[config.mk]
export PLATFORM = asap7
export DESIGN_NAME = segment_reader
export DESIGN_NICKNAME = d
export VERILOG_FILES = /design/src/rtl/seg_pkg.sv /design/src/rtl/seg_pattern_lookup.sv /design/src/rtl/segment_reader.sv
export SDC_FILE = /design/constraint.sdc
export NUM_CORES = 1
export LEC_CHECK = 0
export ABC_AREA = 1
export BUFFER_PORTS_ARGS = -buffer_cell BUFx4_ASAP7_75t_R
export CORE_AREA = 1 1 8.1 9
export CORNER = BC
export CTS_CLUSTER_DIAMETER = 10
export DETAILED_ROUTE_END_ITERATION = 7
export DIE_AREA = 0 0 9.1 10
export PLACE_DENSITY = 0.66
export RECOVER_POWER = 25
export SYNTH_ARGS = -nofsm -noshare
export SYNTH_HDL_FRONTEND = slang
export SYNTH_SLANG_ARGS = --single-unit
[constraint.sdc]
# times in ps, capacitances in fF
create_clock -name clk -period 470 [get_ports clk]
set_clock_uncertainty 5 [all_clocks]
set_input_delay 47 -clock clk [delete_from_list [all_inputs] [get_ports clk]]
set_output_delay 47 -clock clk [all_outputs]
set_load 0.5 [all_outputs]
[src/rtl/seg_pkg.sv]
// -----------------------------------------------------------------------------
// seg_pkg
// Shared 7-segment definitions used by the digit driver and the segment reader.
// Keeping the segment table here means both ends of the bus decode and encode
// from the same source.
//   SEG_0..SEG_9, SEG_BLANK : active-low patterns, bit6 = a .. bit0 = g
//   state_e                 : reader FSM states
// -----------------------------------------------------------------------------
package seg_pkg;

  localparam logic [6:0] SEG_0     = 7'b0000001;
  localparam logic [6:0] SEG_1     = 7'b1001111;
  localparam logic [6:0] SEG_2     = 7'b0010010;
  localparam logic [6:0] SEG_3     = 7'b0000110;
  localparam logic [6:0] SEG_4     = 7'b1001100;
  localparam logic [6:0] SEG_5     = 7'b0100100;
  localparam logic [6:0] SEG_6     = 7'b0100000;
  localparam logic [6:0] SEG_7     = 7'b0001101;
  localparam logic [6:0] SEG_8     = 7'b0000000;
  localparam logic [6:0] SEG_9     = 7'b0000100;
  localparam logic [6:0] SEG_BLANK = 7'b1111111;

  typedef enum logic {
    LOCKED = 1'b0,
    SETTLE = 1'b1
  } state_e;

endpackage

[src/rtl/seg_pattern_lookup.sv]
// -----------------------------------------------------------------------------
// seg_pattern_lookup
// Combinational decode of an active-low 7-segment pattern back to a BCD digit.
// Ports:
//   seg_i     in  7  segment pattern, active-low, bit6 = a .. bit0 = g
//   digit_o   out 4  decoded digit 0..9 (0 when blank or illegal)
//   blank_o   out 1  pattern is all segments off
//   illegal_o out 1  pattern is neither a digit nor blank
// -----------------------------------------------------------------------------
module seg_pattern_lookup
  import seg_pkg::*;
(
  input  logic [6:0] seg_i,
  output logic [3:0] digit_o,
  output logic       blank_o,
  output logic       illegal_o
);

  always_comb begin
    digit_o   = 4'd0;
    blank_o   = 1'b0;
    illegal_o = 1'b0;
    case (seg_i)
      SEG_0:     digit_o = 4'd0;
      SEG_1:     digit_o = 4'd1;
      SEG_2:     digit_o = 4'd2;
      SEG_3:     digit_o = 4'd3;
      SEG_4:     digit_o = 4'd4;
      SEG_5:     digit_o = 4'd5;
      SEG_6:     digit_o = 4'd6;
      SEG_7:     digit_o = 4'd7;
      SEG_8:     digit_o = 4'd8;
      SEG_9:     digit_o = 4'd9;
      SEG_BLANK: blank_o = 1'b1;
      default:   illegal_o = 1'b1;
    endcase
  end

endmodule

[src/rtl/segment_reader.sv]
// -----------------------------------------------------------------------------
// segment_reader
// Receiving end of the 7-segment digit interface. Samples the active-low bus,
// waits for STABLE_CYCLES identical samples, then decodes the pattern and
// reports it once with a single-cycle valid pulse. Patterns that change before
// settling are counted in a saturating glitch counter.
// FSM states:
//   LOCKED | current sample already reported, nothing pending
//   SETTLE | a new pattern is being counted towards stability
// Ports:
//   clk          in  1         rising-edge clock
//   reset        in  1         synchronous, active-high
//   display      in  7         segment bus, active-low, bit6 = a .. bit0 = g
//   number       out 4         last decoded digit
//   flag         out 1         last committed pattern was blank
//   error        out 1         last committed pattern was illegal
//   valid        out 1         one-cycle pulse when number/flag/error update
//   glitch_count out GLITCH_W  abandoned patterns, saturating
// -----------------------------------------------------------------------------
module segment_reader
  import seg_pkg::*;
#(
  parameter int STABLE_CYCLES = 4,
  parameter int CNT_W         = 3,
  parameter int GLITCH_W      = 4
) (
  input  logic                clk,
  input  logic                reset,
  input  logic [6:0]          display,
  output logic [3:0]          number,
  output logic                flag,
  output logic                error,
  output logic                valid,
  output logic [GLITCH_W-1:0] glitch_count
);

  localparam logic [CNT_W-1:0]    STABLE_C   = CNT_W'(STABLE_CYCLES);
  localparam logic [CNT_W-1:0]    CNT_ONE    = CNT_W'(1);
  localparam logic [GLITCH_W-1:0] GLITCH_ONE = GLITCH_W'(1);

  state_e              state_q, state_d;
  logic [6:0]          samp_q, samp_d;
  logic [CNT_W-1:0]    cnt_q, cnt_d;
  logic [3:0]          number_q, number_d;
  logic                flag_q, flag_d;
  logic                error_q, error_d;
  logic                valid_q, valid_d;
  logic [GLITCH_W-1:0] glitch_q, glitch_d;

  logic                match;
  logic                commit;
  logic [CNT_W-1:0]    cnt_sat;
  logic [3:0]          lk_digit;
  logic                lk_blank;
  logic                lk_illegal;

  // Decode the live bus: on every commit it either equals samp_q (stable
  // path) or is the freshly changed pattern (single-sample configuration).
  seg_pattern_lookup u_lookup (
    .seg_i     (display),
    .digit_o   (lk_digit),
    .blank_o   (lk_blank),
    .illegal_o (lk_illegal)
  );

  always_ff @(posedge clk) begin
    if (reset) begin
      state_q  <= LOCKED;
      samp_q   <= SEG_BLANK;
      cnt_q    <= '0;
      number_q <= 4'd0;
      flag_q   <= 1'b1;
      error_q  <= 1'b0;
      valid_q  <= 1'b0;
      glitch_q <= '0;
    end else begin
      state_q  <= state_d;
      samp_q   <= samp_d;
      cnt_q    <= cnt_d;
      number_q <= number_d;
      flag_q   <= flag_d;
      error_q  <= error_d;
      valid_q  <= valid_d;
      glitch_q <= glitch_d;
    end
  end

  always_comb begin
    match    = (display == samp_q);
    // Counter saturates at STABLE_CYCLES so a held pattern never wraps.
    cnt_sat  = (cnt_q >= STABLE_C) ? STABLE_C : (cnt_q + CNT_ONE);
    cnt_d    = match ? cnt_sat : CNT_ONE;
    samp_d   = display;
    state_d  = state_q;
    glitch_d = glitch_q;
    commit   = 1'b0;

    case (state_q)
      LOCKED: begin
        if (!match) begin
          if (STABLE_CYCLES == 1) commit  = 1'b1;
          else                    state_d = SETTLE;
        end
      end
      SETTLE: begin
        if (match) begin
          if (cnt_d == STABLE_C) begin
            commit  = 1'b1;
            state_d = LOCKED;
          end
        end else begin
          if (glitch_q != '1) glitch_d = glitch_q + GLITCH_ONE;
          if (STABLE_CYCLES == 1) begin
            commit  = 1'b1;
            state_d = LOCKED;
          end
        end
      end
      default: state_d = LOCKED;
    endcase

    number_d = number_q;
    flag_d   = flag_q;
    error_d  = error_q;
    valid_d  = commit;
    if (commit) begin
      if (lk_illegal) begin
        error_d = 1'b1;
        flag_d  = 1'b0;
      end else if (lk_blank) begin
        flag_d  = 1'b1;
        error_d = 1'b0;
      end else begin
        number_d = lk_digit;
        flag_d   = 1'b0;
        error_d  = 1'b0;
      end
    end
  end

  assign number       = number_q;
  assign flag         = flag_q;
  assign error        = error_q;
  assign valid        = valid_q;
  assign glitch_count = glitch_q;

endmodule

Yosys cells after proc, flatten, opt, wreduce, memory -nomap -nowiden:

Cells that the tools add are included.
Widths: inputs -> output; s select.

* flip-flop bits (word level): 22
* output and inout port bits: 11

* $add $sub $neg: 2
* order comparisons: 1
* eq/ne operators: 13
* muxes and demuxes: 14
* bitwise gates (word level): 3
* reduce and logical (&&, ||, !) cells: 4

Operator list (count)
* $pmux 4 s9: 1
* $eq 7x7->1 const B: 3
* $eq 7x3->1 const B: 2
* $eq 7x6->1 const B: 2
* $reduce_or 11->1: 1
* $mux 1: 10
* $eq 7x1->1 const B: 1
* $eq 7x4->1 const B: 1
* $eq 7x5->1 const B: 1
* $eq 7x7->1: 1
* $logic_not 7->1: 1
* $mux 3: 2
* $reduce_and 3->1: 2
* $add 4x1->4 const B: 1
* $ne 4x4->1 const B: 1
* $add 3x1->3 const B: 1
* $eq 3x3->1 const B: 1
* $ge 3x3->1 const B: 1
* $not 1->1: 3
* $pmux 1 s2: 1

Depth between registers and ports, before layout:

Gate-level depths: netlist (run 1).

* depth after elaboration: 8
* depth in mapped cells: 11
* depth with buffers taken out: 11

By module:

Synthesis (run 1) repeated with hierarchy kept, for this count alone.

* cells, all modules: 165
* area total of the unflattened synthesis: 21.462 um2

By module, submodules not included
* segment_reader: times used 1, cells each 117, area each 16.548 um2, seq. area each 6.415 um2
* seg_pattern_lookup: times used 1, cells each 48, area each 4.913 um2, seq. area each 0.000 um2

Worst setup path before layout (run 1):

No wires, ideal clock.

* path type: input to register
* start point: in display[5]
* end point: reg glitch_q[0], in the netlist glitch_count[0]
* arrival: 162.5 ps
* slack: 287.6 ps
* stages: 7
* buffers on the path: 0
* path through: XOR2x2 > NAND2x1 > NOR2x2 > NAND2x2 > AND3x4 > OA21x2 > AND2x4

* longest elaborated chain between the ends: 3

RTL lines
* start: declaration: line segment_reader.sv:29 `input logic [6:0] display,`
* $eq 7x7->1: line segment_reader.sv:89 `match = (display == samp_q);`
* $not 1->1 (no source line)
* $reduce_and 3->1 (no source line)
* end signal: assignment: line segment_reader.sv:84 `glitch_q <= glitch_d;`
* end: declaration: line segment_reader.sv:48 `logic [GLITCH_W-1:0] glitch_q, glitch_d;`

No other way between the ends.
A chain may end at the register's enable or synchronous reset.

Worst setup path after layout (run 1):

* start point: reg samp_q[6]
* end point: reg number_q[0], in the netlist number[0]

* longest elaborated chain between the ends: 7

RTL lines
* start: declaration: line segment_reader.sv:42 `logic [6:0] samp_q, samp_d;`
* start signal: assignment: line segment_reader.sv:78 `samp_q <= samp_d;`
* $eq 7x7->1 (*): line segment_reader.sv:89
* $mux 3: line segment_reader.sv:92 `cnt_d = match ? cnt_sat : CNT_ONE;`
* $eq 3x3->1: line segment_reader.sv:107 `if (cnt_d == STABLE_C) begin`
* $mux 1: line segment_reader.sv:107
* $mux 1 (*): line segment_reader.sv:106 `if (match) begin`
* $mux 1 (*): line segment_reader.sv:98 `case (state_q)`
* $reduce_and 3->1 (no source line) (*)
* end signal: assignment: line segment_reader.sv:80 `number_q <= number_d;`
* end: declaration: line segment_reader.sv:44 `logic [3:0] number_q, number_d;`

Every way passes the cells marked *; elsewhere a longest branch is shown, timed or not.

==> results of run 1 <==
-- cells by family (layout without fill, tap and decap cells) --
group,count (synthesis),after routing
AOI/OAI and AO/OA,23,23
xor gates and xnor gates,7,7
buffers and inverters,31,52
DFF,22,22
and+or+nand+nor,79,79
-- through the flow --
stage / hold slack (ps) / cells / total power, mW / utilization, %
2_1_floorplan: 30.13 / 162 / 0.09777 / -
3_3_place_gp: 31.57 / 237 / 0.1043 / 44.51
3_5_place_dp: 31.61 / 237 / 0.1045 / 44.51
4_1_cts: 21.05 / 241 / 0.1389 / 45.12
5_1_grt: 22.49 / 241 / 0.1413 / 45.06
6_report: 22.68 / 241 / 0.1380 / 45.06
-- critical path: cells and delay by family, from the launching register on --
family,cells,cell delay [ps]
AND/OR/NAND/NOR,5,75
XOR/XNOR,1,21
AO/OA/AOI/OAI,2,20
flip-flops,1,41
-- area by class of cell --
type | instances | area share [%]
multi-input cells | 109 | 52.98
flip-flops and latches | 22 | 25.70
repair buffers | 19 | 7.652
well taps | 58 | 6.776
inverters | 29 | 5.549
clock buffers | 4 | 1.343
-- worst paths after layout --
kind	startpoint	to	slack [ps]
setup / recovery	samp_q[6]	number[0]	295
hold / removal	reset	number[2]	23
setup reg to reg	samp_q[6]	number[0]	295
hold reg to reg	glitch_count[2]	glitch_count[2]	33
-- layer usage --
metal	vias to the layer above	share of wire, %	GRT usage (%)
M7	-	0	0
M6	0	0	0
M5	0	3.5	1.740
M4	13	7.4	1.318
M3	47	47	8.304
M2	623	41	9.425
M1	539	-	-
-- cells in the final DEF, fill, tap and decap left out, types with 2 or more instances in the layout --
cell type,count
INVx1,23
NAND2x1,23
DFFHQNx1,22
BUFx4,18
NOR2x1,12
NAND3x1,10
NOR2x2,10
NAND2x2,7
AND2x2,7
OAI21x1,6
XOR2x2,6
AOI21x1,6
INVx2,5
AO21x1,5
OA21x2,4
BUFx2,4
AND2x4,2
NAND3x2,2
AND3x1,2
AOI211x1,2
-- power groups by stage --
| stage | Combinational (mW) | Clock, mW | Sequential (mW) |
|---|---|---|---|
| 2_1_floorplan | 0.0221 | 0 | 0.0757 |
| 3_3_place_gp | 0.0285 | 0 | 0.0758 |
| 3_5_place_dp | 0.0287 | 0 | 0.0758 |
| 4_1_cts | 0.0287 | 0.0371 | 0.0731 |
| 5_1_grt | 0.0295 | 0.0385 | 0.0733 |
| 6_report | 0.0282 | 0.0366 | 0.0731 |
-- state kept, by name (all words and copies together) (netlist names) --
signal,flops
number,4
samp_q,7
cnt_q,3
state_q,1
valid,1
error,1
glitch_count,4
flag,1
==> metrics.txt, run 1 <==
Antenna Nets Post-Route=0; Switching Share=29.35%; Setup TNS=0 ps; Worst Path Required=490 ps; Synth async-reset ratio=0%; DRC Markers=0; yosys warns=1; Worst Path Class, Setup=reg2reg; Synth cell types=25; ys flop type=DFFHQNx1; Max-slew headroom=72.35%; fin worst setup slack=295.0 ps; wl on M2=118 um; fraction of layout cells with a size suffix above 1=38.80%; clock network power share=26.6%; boundary pin count=20; sw power=0.04050 mW; period utilization=37.24%; Slew Viols, Final=0; CP most frequent cell=NOR2x2; FP Rows=29; GRT Util Overall=4.269%; global-route wire length before repair=489 um; post-route cell area=24.96 um2; area of the multi-input gates=13.22 um2; die width=9.100 um; Worst EP arrival=195 ps; M3 wire length=134 um; Worst setup SP type=flip-flop; Area growth, synth to finish=17.91%; Mapped Area=21.17 um2; Via density=5.071; Final Wtd Congestion=0.4942; register bit total from synthesis=22; Core Area=55.39 um2; dpl hpwl=246.2 um; Final setup viols=0; Sequential Area=6.415 um2; Flop pwr share=53.0%; Worst Path Max Fanout=5; initial core utilization=38.22%; hold depth=2; leakage power=15.98 nW; post-synthesis simple-gate area fraction=44.90%; Power Dens Cells=5528 nW/um2; status=completed; Max stage delay cell, worst path=DFFHQNx1; Longest Clk Path Bufs=2; Synth top cells by count=INVx1, NAND2x1, DFFHQNx1; Worst Tran Pin Value=88.47 ps; Reg clk slew, reported paths=29 ps; CTS sink count=22; H-tree lvl count=1; syn nets=171; cts hold-fix bufs=0; final hold vios=0; Max stage delay on crit path=41 ps; Pint=0.09748 mW; max_cap viols=0; Initial DRC Count=0; Wirelength per Cell=1.183 um; post-placement cell area=24.65 um2; Tightest Hold Check Type=in2reg; nets=193; Cell Chain, Critical Path=XOR2x2 -> NAND2x1 -> NOR2x2 -> NAND2x2 -> NOR2x2 -> NAND3x2 -> OAI21x1 -> AOI21x1; most area-consuming cells after synthesis=DFFHQNx1, NAND2x1, NAND3x1; register area share after synthesis=30.30%; largest net degree at the start of global routing=14; Filler cells=306; 1st-pass router iterations=1; adder-cell share of the synthesized area=0%; CTS buffer count=3; Post CTS Setup Buffer Count=0; n_diodes=0; reg2reg path depth=8; final wirelength=285 um; TritonCTS clock tree=done; Synth top area share=30.30%; RSZ-0062 raised after global routing=no; Syn Inst Count=162; CP Capture Type=flip-flop; via count of the first global-routing pass=1211; M4 wire length=21 um; final global-route overflow total=0; vias=1222; Clock Latency Late Sink=36 ps; XOR/XNOR Fraction of Synth Area=5.303%; cell taking the most area after synthesis=DFFHQNx1; highest clock rate=5714 MHz; compound-cell area share of the yosys netlist=12.26%; largest family of logic cells by synthesized area=simple AND/OR/NAND/NOR gates; Max VDD drop=1.055 mV; Die ar.=91.00 um2; crit path time final=175.0 ps; Comb pwr share=20.5%; post-cts sizing count=0; buffers added on ports=19; Avg Inst Size Synth=0.1307 um2; DP Worst Slack=261.9 ps; Root Buffer=BUFx2; Die Span Y=10 um
Note: power is estimated with default switching activity, not from simulation.
==> run 2, diff against run 1 <==
--- a/config.mk
+++ b/config.mk
@@ -12,7 +12,7 @@
 export CTS_CLUSTER_DIAMETER = 10
 export DETAILED_ROUTE_END_ITERATION = 7
 export DIE_AREA = 0 0 9.1 10
-export PLACE_DENSITY = 0.66
+export PLACE_DENSITY = 0.68
 export RECOVER_POWER = 25
 export SYNTH_ARGS = -nofsm -noshare
 export SYNTH_HDL_FRONTEND = slang
==> constraint.sdc (replaced) <==
# times in ps, capacitances in fF
create_clock -name clk -period 150 [get_ports clk]
set_clock_uncertainty 5 [all_clocks]
set_input_delay 15 -clock clk [delete_from_list [all_inputs] [get_ports clk]]
set_output_delay 15 -clock clk [all_outputs]
set_load 0.5 [all_outputs]
==> run 2 against run 1 <==
  * Register-to-register slack worse by 320 ps
  * Fmax up 0.15%
  * The flow now finishes with violations (setup timing)
  * Sequential share of layout area down 2.6 points
  * Non-clock buffer count up 31
  * Clock power rose to 3.1 times the previous value
  * Critical endpoint is now number[3]
  * Via count up 7.6%
  * Total power rose to 3.3 times the previous value
  * Global-route usage up 0.18 points
==> metrics.txt, run 2 (synthesized netlist as in run 1, its figures left out) <==
status=finished, violations left (was completed); failing checks=setup timing; global-route wire length before repair=519 um (was 489 um); post-placement cell area=27.22 um2 (was 24.65 um2); dpl hpwl=257.3 um (was 246.2 um); Wirelength per Cell=1.063 um (was 1.183 um); via count of the first global-routing pass=1317 (was 1211); Worst setup SP type=flip-flop (unchanged); worst r2r src=samp_q[1] (was samp_q[6]); post-cts sizing count=0 (unchanged); post-route cell area=27.77 um2 (was 24.96 um2); Reg with most FFs=samp_q (unchanged); Filler cells=314 (was 306); n_diodes=0 (unchanged); Slew Viols, Final=0 (unchanged); DRC Markers=0 (unchanged); RSZ-0062 raised after global routing=yes (was no); largest net degree at the start of global routing=13 (was 14); CTS sink count=22 (unchanged); Final Wtd Congestion=0.5269 (was 0.4942); FP Rows=29 (unchanged); crit path time final=174.8 ps (was 175.0 ps); GRT Util Overall=4.447% (was 4.269%); leading cell type in the layout, fill and taps excluded=BUFx3; Root Buffer=BUFx2 (unchanged); Initial DRC Count=11 (was 0); TritonCTS clock tree=done (unchanged); Area growth, synth to finish=31.20% (was 17.91%); Core Area=55.39 um2 (unchanged); Worst Path Class, Setup=reg2reg (unchanged); Max-slew headroom=86.68% (was 72.35%); leakage power=18.83 nW (was 15.98 nW); max FFs per register=7 (unchanged); Via density=4.835 (was 5.071); fraction of layout cells with a size suffix above 1=48.13% (was 38.80%); final global-route overflow total=0 (unchanged); Worst Tran Pin Value=42.63 ps (was 88.47 ps); Reg clk slew, reported paths=30 ps (was 29 ps); Worst Path Required=171 ps (was 490 ps); Worst Path Max Fanout=5 (unchanged); highest clock rate=5722 MHz (was 5714 MHz); Antenna Nets Post-Route=0 (unchanged); final hold vios=0 (unchanged); r2r setup slk=-25 ps (was 295 ps); Clock Latency Late Sink=36 ps (about the same); period utilization=116.5% (was 37.24%); initial core utilization=38.22% (unchanged); most frequent cells in the layout=BUFx3, INVx1, NAND2x1, DFFHQNx1, BUFx4 (was INVx1, NAND2x1, DFFHQNx1); Crit. Startpoint=samp_q[1] (was samp_q[6]); Cell Count, Final, Fillers Out=272 (was 241); die width=9.100 um (unchanged); final wirelength=289 um (was 285 um); Tightest Hold Check Type=in2reg (unchanged); Worst EP arrival=196 ps (was 195 ps); max_cap viols=0 (unchanged); buffers added on ports=19 (unchanged); vias=1315 (was 1222); Final setup viols=11 (was 0); Power Dens Cells=16240 nW/um2 (was 5528 nW/um2); boundary pin count=20 (unchanged); Max VDD drop=3.738 mV (was 1.055 mV); Die Span Y=10 um (unchanged); nets=224 (was 193); H-tree lvl count=1 (unchanged); Hold Startpoint=display[1] (was reset); fin worst setup slack=-24.77 ps (was 295.0 ps); CP Capture Type=flip-flop (unchanged); CTS buffer count=3 (unchanged); final hold slack=1.346 ps (was 22.68 ps); Placed Cells=265 (was 237); Longest Clk Path Bufs=2 (unchanged); 1st-pass router iterations=2 (was 1); total power=0.4511 mW (was 0.1380 mW); Die ar.=91.00 um2 (unchanged); Setup TNS=-194.7 ps (was 0 ps)
==> run 2: per-stage QoR <==
stage | worst slack (ps) | utilization, %
global route | -31.56 | 50.14
finish | -24.77 | 50.14
global placement | -23.64 | 49.14
detailed placement | -25.19 | 49.14
CTS | -23.73 | 50.01
floorplan | -19.80 | -
==> run 2: worst paths after layout <==
path                                        end  cells after the start
worst max-delay path                  number[3]                      8
worst min-delay path                  samp_q[1]                      4
worst max register to register        number[3]                      8
worst min register to register  glitch_count[2]                      2
==> run 2: timing repair <==
item | in CTS | in global routing
setup buffers | 0 | 1
endpoints found under the hold margin | 9 | 0
pin swaps | 6 | 8
hold buffers | 2 | 0
setup endpoints to repair | 10 | 13
==> run 2: final cells by class <==
type	count	area (um2)	area share [%]
tap	58	1.691	6.089
sequential	22	6.415	23.10
inverter	29	1.385	4.987
clock buffer	4	0.3353	1.207
timing repair buffer	50	4.666	16.80
multi-input combinational	109	13.28	47.82
==> run 2: critical path: stages (launching register included) <==
cell and delay [ps]:
DFFHQNx1 41, XOR2x2 23, NAND2x2 9, NOR2x2 12, NAND2x2 17, NOR2x2 14
NAND3x2 21, OAI21x1 11, AOI21x1 9
==> run 2: report_power, final <==
part	total (mW)	internal (mW)	leakage, nW	switching, mW
Clock	0.115	0.0434	0.217	0.0720
Sequential	0.228	0.224	3.37	0.00346
Combinational	0.108	0.0521	15.2	0.0558
==> run 2: per-layer routing <==
metal	vias up	track usage (%)	routed length [um]
M7	-	0	0
M6	0	0	0
M5	0	1.317	6
M4	10	2.119	21
M3	37	9.138	147
M2	669	8.999	114
M1	599	-	-
==> run 3, diff against run 2 <==
--- a/config.mk
+++ b/config.mk
@@ -14,6 +14,7 @@
 export DIE_AREA = 0 0 9.1 10
 export PLACE_DENSITY = 0.68
 export RECOVER_POWER = 25
+export SKIP_CTS_REPAIR_TIMING = 1
 export SYNTH_ARGS = -nofsm -noshare
 export SYNTH_HDL_FRONTEND = slang
 export SYNTH_SLANG_ARGS = --single-unit
==> run 3 against run 2 <==
  * The flow still finishes with violations (setup timing)
  * Final cell count shrank 0.37%
  * Total power shrank 0.27%
  * Critical path depth did not move
  * Worst hold slack improved by 0.30 ps
  * Sequential cell count unchanged
  * Die area did not move
  * Via count fell by 0.84%
  * Non-clock buffer count fell by 1
  * Worst setup slack improved by 1.0 ps
  * Clock power barely moved
  * Critical path type unchanged
  * Critical endpoint unchanged
  * Largest cell class unchanged
==> metrics.txt, run 3 (synthesized netlist as in run 1, its figures left out) <==
Cell Chain, Critical Path=XOR2x2 -> NAND2x2 -> NOR2x2 -> NAND2x2 -> NOR2x2 -> NAND3x2 -> OAI21x1 -> AOI21x1 (unchanged); Tightest Hold Check Type=in2reg (unchanged); vias=1304 (was 1315); die width=9.100 um (unchanged); 1st-pass router iterations=2 (unchanged); final hold vios=0 (unchanged); leakage power=18.75 nW (was 18.83 nW); Worst EP arrival=195 ps (was 196 ps); Slew Viols, Final=0 (unchanged); period utilization=115.8% (was 116.5%); most frequent cells in the layout=BUFx3, INVx1, NAND2x1, DFFHQNx1, BUFx4 (unchanged); failing checks=setup timing (unchanged); Worst Path Class, Setup=reg2reg (unchanged); H-tree lvl count=1 (unchanged); final wirelength=287 um (was 289 um); crit path time final=173.8 ps (was 174.8 ps); CP Capture Type=flip-flop (unchanged); fraction of layout cells with a size suffix above 1=47.89% (was 48.13%); Via density=4.812 (was 4.835); post-route cell area=27.69 um2 (was 27.77 um2); max_cap viols=0 (unchanged); GRT Util Overall=4.439% (was 4.447%); highest clock rate=5755 MHz (was 5722 MHz); Power Dens Cells=16250 nW/um2 (was 16240 nW/um2); TritonCTS clock tree=done (unchanged); reg2reg path depth=8 (unchanged); global-route wire length before repair=518 um (was 519 um); Max stage delay on crit path=41 ps (about the same); n_diodes=0 (unchanged); Wirelength per Cell=1.059 um (was 1.063 um); Worst Path Required=171 ps (about the same); final hold slack=1.642 ps (was 1.346 ps); Filler cells=316 (was 314); Reg clk slew, reported paths=29 ps (was 30 ps); Max VDD drop=3.709 mV (was 3.738 mV); Worst Path Max Fanout=5 (unchanged); Die ar.=91.00 um2 (unchanged); boundary pin count=20 (unchanged); r2r setup slk=-24 ps (was -25 ps); initial core utilization=38.22% (unchanged); Cell Count, Final, Fillers Out=271 (was 272); Antenna Nets Post-Route=0 (unchanged); max FFs per register=7 (unchanged); fin worst setup slack=-23.77 ps (was -24.77 ps); Clock Latency Late Sink=36 ps (about the same); Initial DRC Count=13 (was 11); Area growth, synth to finish=30.79% (was 31.20%); buffers added on ports=19 (unchanged); largest net degree at the start of global routing=13 (unchanged); Top Layer Used=M5 (unchanged); Final Wtd Congestion=0.5269 (unchanged); leading cell type in the layout, fill and taps excluded=BUFx3 (unchanged); post-placement cell area=27.22 um2 (unchanged); via count of the first global-routing pass=1315 (was 1317); Max-slew headroom=86.78% (was 86.68%); dpl hpwl=257.3 um (unchanged); Root Buffer=BUFx2 (unchanged); hold depth=4 (unchanged); RSZ-0062 raised after global routing=yes (unchanged); Worst setup SP type=flip-flop (unchanged); CTS sink count=22 (unchanged); Placed Cells=265 (unchanged); M4 wire length=21 um (unchanged); nets=223 (was 224); CTS buffer count=3 (unchanged); Reg with most FFs=samp_q (unchanged); M3 wire length=145 um (was 147 um); wl on M2=114 um (unchanged); Longest Clk Path Bufs=2 (unchanged); Die Span Y=10 um (unchanged); Setup TNS=-180.8 ps (was -194.7 ps); Core Area=55.39 um2 (unchanged); Final setup viols=11 (unchanged); Max stage delay cell, worst path=DFFHQNx1 (unchanged); final global-route overflow total=0 (unchanged); FP Rows=29 (unchanged); DRC Markers=0 (unchanged); Worst Tran Pin Value=42.29 ps (was 42.63 ps); status=finished, violations left (unchanged)
## run 3: critical path, delay by kind of cell (launching register included)
kind	cells	cell delay, ps
simple gates	5	74
flops	1	41
compound gates	2	19
xor+xnor	1	23
## run 3: layer usage
layer | global-route usage [%] | up-vias
M2 | 8.956 | 660
M5 | 1.317 | 0
M1 | - | 597
M6 | 0 | 0
M3 | 9.138 | 37
M4 | 2.119 | 10
M7 | 0 | -
## run 3: layout make-up
| type | count | area (um2) | area share, % |
|---|---|---|---|
| Multi-Input combinational cell | 109 | 13.28 | 47.97 |
| Tap cell | 58 | 1.691 | 6.108 |
| Inverter | 29 | 1.385 | 5.003 |
| Clock buffer | 4 | 0.3353 | 1.211 |
| Sequential cell | 22 | 6.415 | 23.17 |
| Timing Repair Buffer | 49 | 4.578 | 16.54 |
## run 3: power by group
group / switching (mW) / total, mW / internal [mW]
sequential: 0.00346 / 0.228 / 0.224
clock: 0.0717 / 0.115 / 0.0434
combinational: 0.0556 / 0.107 / 0.0515
total: 0.131 / 0.450 / 0.319
## run 3: stage by stage
step           power (mW)  util [%]  worst slack [ps]
6_report           0.4499     49.99            -23.77
2_1_floorplan      0.3074         -            -19.80
5_1_grt            0.4625     49.99            -30.88
3_5_place_dp       0.3434     49.14            -25.19
3_3_place_gp       0.3429     49.14            -23.64
4_1_cts            0.4520     49.75            -26.42
## run 3: final timing paths
check / start / end
setup / recovery: samp_q[1] / number[3]
hold / removal: display[1] / samp_q[1]
setup reg to reg: samp_q[1] / number[3]
hold reg to reg: glitch_count[3] / glitch_count[2]
